==> src/rtl/mc_datapath.sv <==
// Multi-cycle MIPS-style datapath: one shared ALU, a DECODE/EXEC/MEM/WB walk per instruction,
// and a req/ack data-memory port that gives up after MEM_TIMEOUT cycles without an ack.
module mc_datapath #(
  parameter int DATA_W      = 32,
  parameter int REG_N       = 32,
  parameter int MEM_TIMEOUT = 15
) (
  input  logic              CLK,
  input  logic              RST,
  input  logic [31:0]       INST,
  input  logic              regDst,
  input  logic              regWrite,
  input  logic              ALUSrc,
  input  logic [3:0]        ALUcontrol,
  input  logic              memWrite,
  input  logic              memRead,
  input  logic              memtoReg,
  input  logic              inst_valid,
  output logic              inst_ready,
  output logic              dmem_req,
  output logic              dmem_we,
  output logic [DATA_W-1:0] dmem_addr,
  output logic [DATA_W-1:0] dmem_wdata,
  input  logic [DATA_W-1:0] dmem_rdata,
  input  logic              dmem_ack,
  output logic [DATA_W-1:0] regW,
  output logic [DATA_W-1:0] addr,
  output logic              is_Zero,
  output logic              done,
  output logic              err
);

  localparam int RA_W  = (REG_N > 1) ? $clog2(REG_N) : 1;
  localparam int CNT_W = $clog2(MEM_TIMEOUT + 1);

  typedef enum logic [2:0] {S_IDLE, S_DECODE, S_EXEC, S_MEM, S_WB} state_t;

  state_t              r_state;
  logic [25:0]         r_inst;
  logic                r_reg_dst, r_reg_write, r_alu_src;
  logic                r_mem_write, r_mem_read, r_memto_reg;
  logic [3:0]          r_alu_ctl;
  logic [DATA_W-1:0]   r_a, r_b, r_alu_out, r_mdr;
  logic                r_zero;
  logic [CNT_W-1:0]    r_cnt;
  logic                r_dmem_req, r_dmem_we;
  logic [DATA_W-1:0]   r_dmem_addr, r_dmem_wdata;
  logic [DATA_W-1:0]   r_regw, r_addr;
  logic                r_is_zero, r_done, r_err;
  logic [DATA_W-1:0]   r_rf [REG_N];

  logic [RA_W-1:0]     w_rs, w_rt, w_rd, w_dest;
  logic [DATA_W-1:0]   w_imm_ext, w_alu_b, w_alu_res, w_wd;
  logic                w_rf_we;
  logic                w_unused;

  // Opcode bits are decoded upstream; only the register/immediate fields matter here.
  assign w_unused = ^INST[31:26];

  assign w_rs   = r_inst[21 +: RA_W];
  assign w_rt   = r_inst[16 +: RA_W];
  assign w_rd   = r_inst[11 +: RA_W];
  assign w_dest = r_reg_dst ? w_rd : w_rt;

  generate
    if (DATA_W > 16) begin : g_sext
      assign w_imm_ext = {{(DATA_W-16){r_inst[15]}}, r_inst[15:0]};
    end else begin : g_nosext
      assign w_imm_ext = r_inst[15:0];
    end
  endgenerate

  assign w_alu_b = r_alu_src ? w_imm_ext : r_b;

  always_comb begin
    w_alu_res = '0;
    case (r_alu_ctl)
      4'b0000: w_alu_res = r_a & w_alu_b;
      4'b0001: w_alu_res = r_a | w_alu_b;
      4'b0010: w_alu_res = r_a + w_alu_b;
      4'b0110: w_alu_res = r_a - w_alu_b;
      4'b1100: w_alu_res = ~(r_a | w_alu_b);
      4'b0111: w_alu_res = ($signed(r_a) < $signed(w_alu_b)) ? DATA_W'(1) : '0;
      default: w_alu_res = '0;
    endcase
  end

  assign w_wd    = r_memto_reg ? r_mdr : r_alu_out;
  // Register 0 is never written, so it keeps its reset value of zero.
  assign w_rf_we = (r_state == S_WB) && r_reg_write && (w_dest != '0);

  generate
    for (genvar gi = 0; gi < REG_N; gi++) begin : g_rf
      always_ff @(posedge CLK) begin
        if (RST) begin
          r_rf[gi] <= '0;
        end else if (w_rf_we && (w_dest == RA_W'(gi))) begin
          r_rf[gi] <= w_wd;
        end
      end
    end
  endgenerate

  always_ff @(posedge CLK) begin
    if (RST) begin
      r_state      <= S_IDLE;
      r_inst       <= '0;
      r_reg_dst    <= 1'b0;
      r_reg_write  <= 1'b0;
      r_alu_src    <= 1'b0;
      r_alu_ctl    <= '0;
      r_mem_write  <= 1'b0;
      r_mem_read   <= 1'b0;
      r_memto_reg  <= 1'b0;
      r_a          <= '0;
      r_b          <= '0;
      r_alu_out    <= '0;
      r_zero       <= 1'b0;
      r_mdr        <= '0;
      r_cnt        <= '0;
      r_dmem_req   <= 1'b0;
      r_dmem_we    <= 1'b0;
      r_dmem_addr  <= '0;
      r_dmem_wdata <= '0;
      r_regw       <= '0;
      r_addr       <= '0;
      r_is_zero    <= 1'b0;
      r_done       <= 1'b0;
      r_err        <= 1'b0;
    end else begin
      r_done <= 1'b0;
      r_err  <= 1'b0;
      case (r_state)
        S_IDLE: begin
          if (inst_valid) begin
            r_inst      <= INST[25:0];
            r_reg_dst   <= regDst;
            r_reg_write <= regWrite;
            r_alu_src   <= ALUSrc;
            r_alu_ctl   <= ALUcontrol;
            r_mem_write <= memWrite;
            r_mem_read  <= memRead;
            r_memto_reg <= memtoReg;
            r_state     <= S_DECODE;
          end
        end
        S_DECODE: begin
          r_a     <= r_rf[w_rs];
          r_b     <= r_rf[w_rt];
          r_state <= S_EXEC;
        end
        S_EXEC: begin
          r_alu_out <= w_alu_res;
          r_zero    <= (w_alu_res == '0);
          if (r_mem_read && r_mem_write) begin
            r_err   <= 1'b1;
            r_state <= S_IDLE;
          end else if (r_mem_read || r_mem_write) begin
            r_cnt        <= '0;
            r_dmem_req   <= 1'b1;
            r_dmem_we    <= r_mem_write;
            r_dmem_addr  <= w_alu_res;
            r_dmem_wdata <= r_b;
            r_state      <= S_MEM;
          end else begin
            r_state <= S_WB;
          end
        end
        S_MEM: begin
          // An ack in the final allowed cycle still wins over the timeout.
          if (dmem_ack) begin
            r_mdr      <= dmem_rdata;
            r_dmem_req <= 1'b0;
            r_dmem_we  <= 1'b0;
            r_state    <= S_WB;
          end else if (r_cnt == CNT_W'(MEM_TIMEOUT - 1)) begin
            r_dmem_req <= 1'b0;
            r_dmem_we  <= 1'b0;
            r_err      <= 1'b1;
            r_state    <= S_IDLE;
          end else begin
            r_cnt <= r_cnt + 1'b1;
          end
        end
        S_WB: begin
          r_regw    <= w_wd;
          r_addr    <= r_alu_out;
          r_is_zero <= r_zero;
          r_done    <= 1'b1;
          r_state   <= S_IDLE;
        end
        default: r_state <= S_IDLE;
      endcase
    end
  end

  assign inst_ready = (r_state == S_IDLE);
  assign dmem_req   = r_dmem_req;
  assign dmem_we    = r_dmem_we;
  assign dmem_addr  = r_dmem_addr;
  assign dmem_wdata = r_dmem_wdata;
  assign regW       = r_regw;
  assign addr       = r_addr;
  assign is_Zero    = r_is_zero;
  assign done       = r_done;
  assign err        = r_err;

endmodule

==> config.mk <==
export PLATFORM = asap7
export DESIGN_NAME = mc_datapath
export DESIGN_NICKNAME = d
export VERILOG_FILES = /design/src/rtl/mc_datapath.sv
export SDC_FILE = /design/constraint.sdc
export NUM_CORES = 2
export LEC_CHECK = 0
export ABC_AREA = 1
export BUFFER_PORTS_ARGS = -buffer_cell BUFx3_ASAP7_75t_R
export CORE_ASPECT_RATIO = 0.7
export CORE_MARGIN = 1
export CORE_UTILIZATION = 35
export CORNER = BC
export DETAILED_ROUTE_END_ITERATION = 8
export PLACE_DENSITY = 0.57
export SLEW_MARGIN = 15
export SYNTH_ARGS = -nofsm -noshare
export SYNTH_HDL_FRONTEND = slang
export SYNTH_SLANG_ARGS = --single-unit
==> constraint.sdc <==
# times in ps, capacitances in fF
create_clock -name CLK -period 415 [get_ports CLK]
set_input_delay 41.5 -clock CLK [delete_from_list [all_inputs] [get_ports CLK]]
set_output_delay 41.5 -clock CLK [all_outputs]
set_load 1 [all_outputs]
==> results.json <==
{
  "syn_area_per_cell_um2": 0.120,
  "yosys.area.top_type": "DFFHQNx1",
  "switchingPower_mw": 7.58,
  "synth_warnings": 1,
  "multi_input_area_um2": 571,
  "drt_wl_total_um": 41500,
  "pre_cts_ws_ps": 14.0,
  "largest_reg_flops": 992,
  "die_y_um": 48.6,
  "placementRows": 172,
  "dieArea_mm2": 0.00333,
  "postSynthCellCount": 9063,
  "seqCellArea_um2": 378,
  "grtUsageTotal": 0.142,
  "worst_slew_pin_slew_ps": 324,
  "cts.clk_slew.worst_paths_ps": 16,
  "grt_pass1_vias": 77900,
  "core_area_mm2": 0.00309,
  "diodes": 0,
  "syn_nets": 9143,
  "largest-register": "r_rf",
  "seqPwrFrac": 0.293,
  "end_kind": "flop",
  "clock_latency_ps": 87,
  "via_per_inst": 10.0,
  "setup_viol": 0,
  "numCtsBuffers": 61,
  "clkSinkCount": 1297,
  "p_leak_nw": 731,
  "final_min_period_over_clock_period": 0.987,
  "critPathArrivalTime_ps": 476,
  "ir_worst_vdd_uv": 7740,
  "area_delta_synth_final_pct": 5.14,
  "finClkSkew_ps": 14.0,
  "htreeDepth": 2,
  "slew_violations": 9,
  "ys_seq_elements": 1297,
  "violations": "max-slew violations",
  "synth_common_cells": "INVx1, DFFHQNx1, AO32x1, AO21x1, BUFx2",
  "startpoint_type": "flop",
  "internal_power_mw": 10.6,
  "gr-total-overflow": 0,
  "clock_path_buffers": 3,
  "cp_max_fo": 80,
  "drc_errors": 0,
  "yosys.cell_count.top_type": "INVx1",
  "cp.required_ps": 481,
  "grt_max_degree": 135,
  "relSlewSlack": -0.0110,
  "firstDrtPassIters": 5,
  "synthFlopType": "DFFHQNx1",
  "netlist_area_mm2": 0.00108,
  "n_fill_cell": 14200,
  "antenna_left": 0,
  "clkPwrFrac": 0.228,
  "outcome": "finished, violations left",
  "yosysSeqAreaShare": 0.349,
  "rsz0062_at_grt": "false",
  "port_buffers": 205,
  "max_freq_ghz": 2.44,
  "synth_top_area_frac": 0.349,
  "comb_power_share": 0.478,
  "dpl.hpwl_um": 25700,
  "fin_util": 0.369,
  "ys_types": 39,
  "cap_violations": 0,
  "power_density_mw_per_mm2": 16000,
  "place_congestion": 0.652,
  "fin_nets": 9080,
  "setup-tns-final_ps": 0,
  "drt_iter0_drc": 2814,
  "pin_count": 212,
  "grt_pass1_wl_um": 55900,
  "critPathKind": "flop to flop",
  "start_util": 0.351,
  "ys_top_cells_by_area": "DFFHQNx1, AO32x1, AO21x1, NAND2x1, OA21x2",
  "ctsRootBufferMaster": "BUFx16f",
  "chipWidth_um": 68.5,
  "vias": 95800,
  "hold_viol_final": 0,
  "drive_gt1_frac": 0.225,
  "netSwitchingFraction": 0.417,
  "min_path_type": "input port to flop",
  "wl_per_cell_um": 4.34,
  "timing.final.ws_setup_ps": 5.38,
  "cts_tree": "done",
  "postSynth.asyncResetShare": 0,
  "min_period_ps": 410
}
-- cell families after synthesis --
logic type | count (synthesis) | share of synthesized area
AND/OR/NAND/NOR | 1495 | 0.130
buffers and inverters | 2434 | 0.126
AO/OA/AOI/OAI | 3797 | 0.390
XOR/XNOR | 16 | 0.00237
flip-flops | 1297 | 0.349
adder cells (fa/ha/maj) | 24 | 0.00304
-- worst paths after layout --
| check | to | slack [ps] | depth (start not counted) | start |
|---|---|---|---|---|
| setup / recovery | r_rf[9][7]$_SDFFCE_PN0P_ | 5 | 8 | r_inst[16]$_SDFFE_PP0P_ |
| hold / removal | r_inst[21]$_SDFFE_PP0P_ | 17 | 5 | INST[21] |
| setup reg to reg | r_rf[9][7]$_SDFFCE_PN0P_ | 5 | 8 | r_inst[16]$_SDFFE_PP0P_ |
| hold reg to reg | dmem_wdata[23]$_SDFFE_PP0P_ | 37 | 1 | dmem_wdata[23]$_SDFFE_PP0P_ |
-- layout by cell type (no fill, tap or decap), types with 5 or more instances in the layout --
cell | netlist | layout
AND2x2 | 96 | 93
AND2x4 | 3 | 5
AND3x1 | 25 | 24
AND5x1 | 64 | 64
AO21x1 | 936 | 936
AO221x1 | 450 | 450
AO32x1 | 1073 | 1073
AOI211x1 | 70 | 70
AOI21x1 | 283 | 283
BUFx12 | 0 | 5
BUFx16f | 0 | 8
BUFx2 | 929 | 289
BUFx24 | 0 | 65
BUFx3 | 4 | 443
BUFx4f | 4 | 11
BUFx6f | 7 | 97
DFFHQNx1 | 1297 | 1287
DFFHQNx2 | 0 | 7
INVx1 | 1468 | 1456
INVx2 | 13 | 18
INVx3 | 0 | 24
MAJx2 | 22 | 22
NAND2x1 | 905 | 898
NAND2x2 | 42 | 49
NAND3x1 | 29 | 29
NOR2x1 | 261 | 237
NOR2x2 | 30 | 54
NOR3x1 | 25 | 25
OA211x2 | 75 | 75
OA21x2 | 738 | 738
OAI21x1 | 165 | 165
OR2x2 | 10 | 10
XOR2x2 | 16 | 16
-- cell type report --
type                       instances  share of cell area
multi-input combinational       5332               0.501
sequential                      1297               0.332
clock inverter                    22             0.00183
timing repair buffer             826              0.0658
tap                              518              0.0133
inverter                        1482              0.0574
clock buffer                      93              0.0285
-- through the flow --
stage	hold WS, ps	std cells	area [um^2]	power [mW]
6_report	17.1	9570	1140	18.2
5_1_grt	7.32	9570	1140	18.4
4_1_cts	0.0725	9546	1140	17.8
3_5_place_dp	36.2	9153	1080	13.7
3_3_place_gp	36.3	9153	1080	13.7
2_1_floorplan	35.1	9063	1080	12.0
-- worst max-delay path, cell delays in order (launching register included) --
cell and delay [ps]:
DFFHQNx2 64, INVx3 33, NAND2x1 9, OA21x2 18, NAND2x1 33, OA211x2 63
BUFx3 34, BUFx6f 24, AO32x1 38
-- layer usage --
layer / GRT usage / vias to the layer above / wire length [um]
M7: 0.000610 / - / 24
M1: - / 32000 / -
M3: 0.253 / 10200 / 17500
M4: 0.0811 / 1025 / 8100
M2: 0.341 / 52600 / 14700
M6: 0.000439 / 10 / 53
M5: 0.0234 / 54 / 1160
-- what timing repair did --
item / in CTS / in global routing
endpoints found under the setup margin: 0 / 1
hold buffers: 278 / 0
resized for setup: 0 / 21
endpoints found under the hold margin: 91 / 0
setup buffers: 0 / 21
-- power groups by stage --
stage / combinational, mW / clock, mW / sequential [mW]
after floorplan: 6.67 / 0 / 5.38
after global placement: 8.21 / 0 / 5.50
after detailed placement: 8.24 / 0 / 5.50
after CTS: 8.33 / 4.14 / 5.34
after global routing: 8.83 / 4.27 / 5.34
final: 8.69 / 4.15 / 5.33
Note: power is estimated with default switching activity, not from simulation.
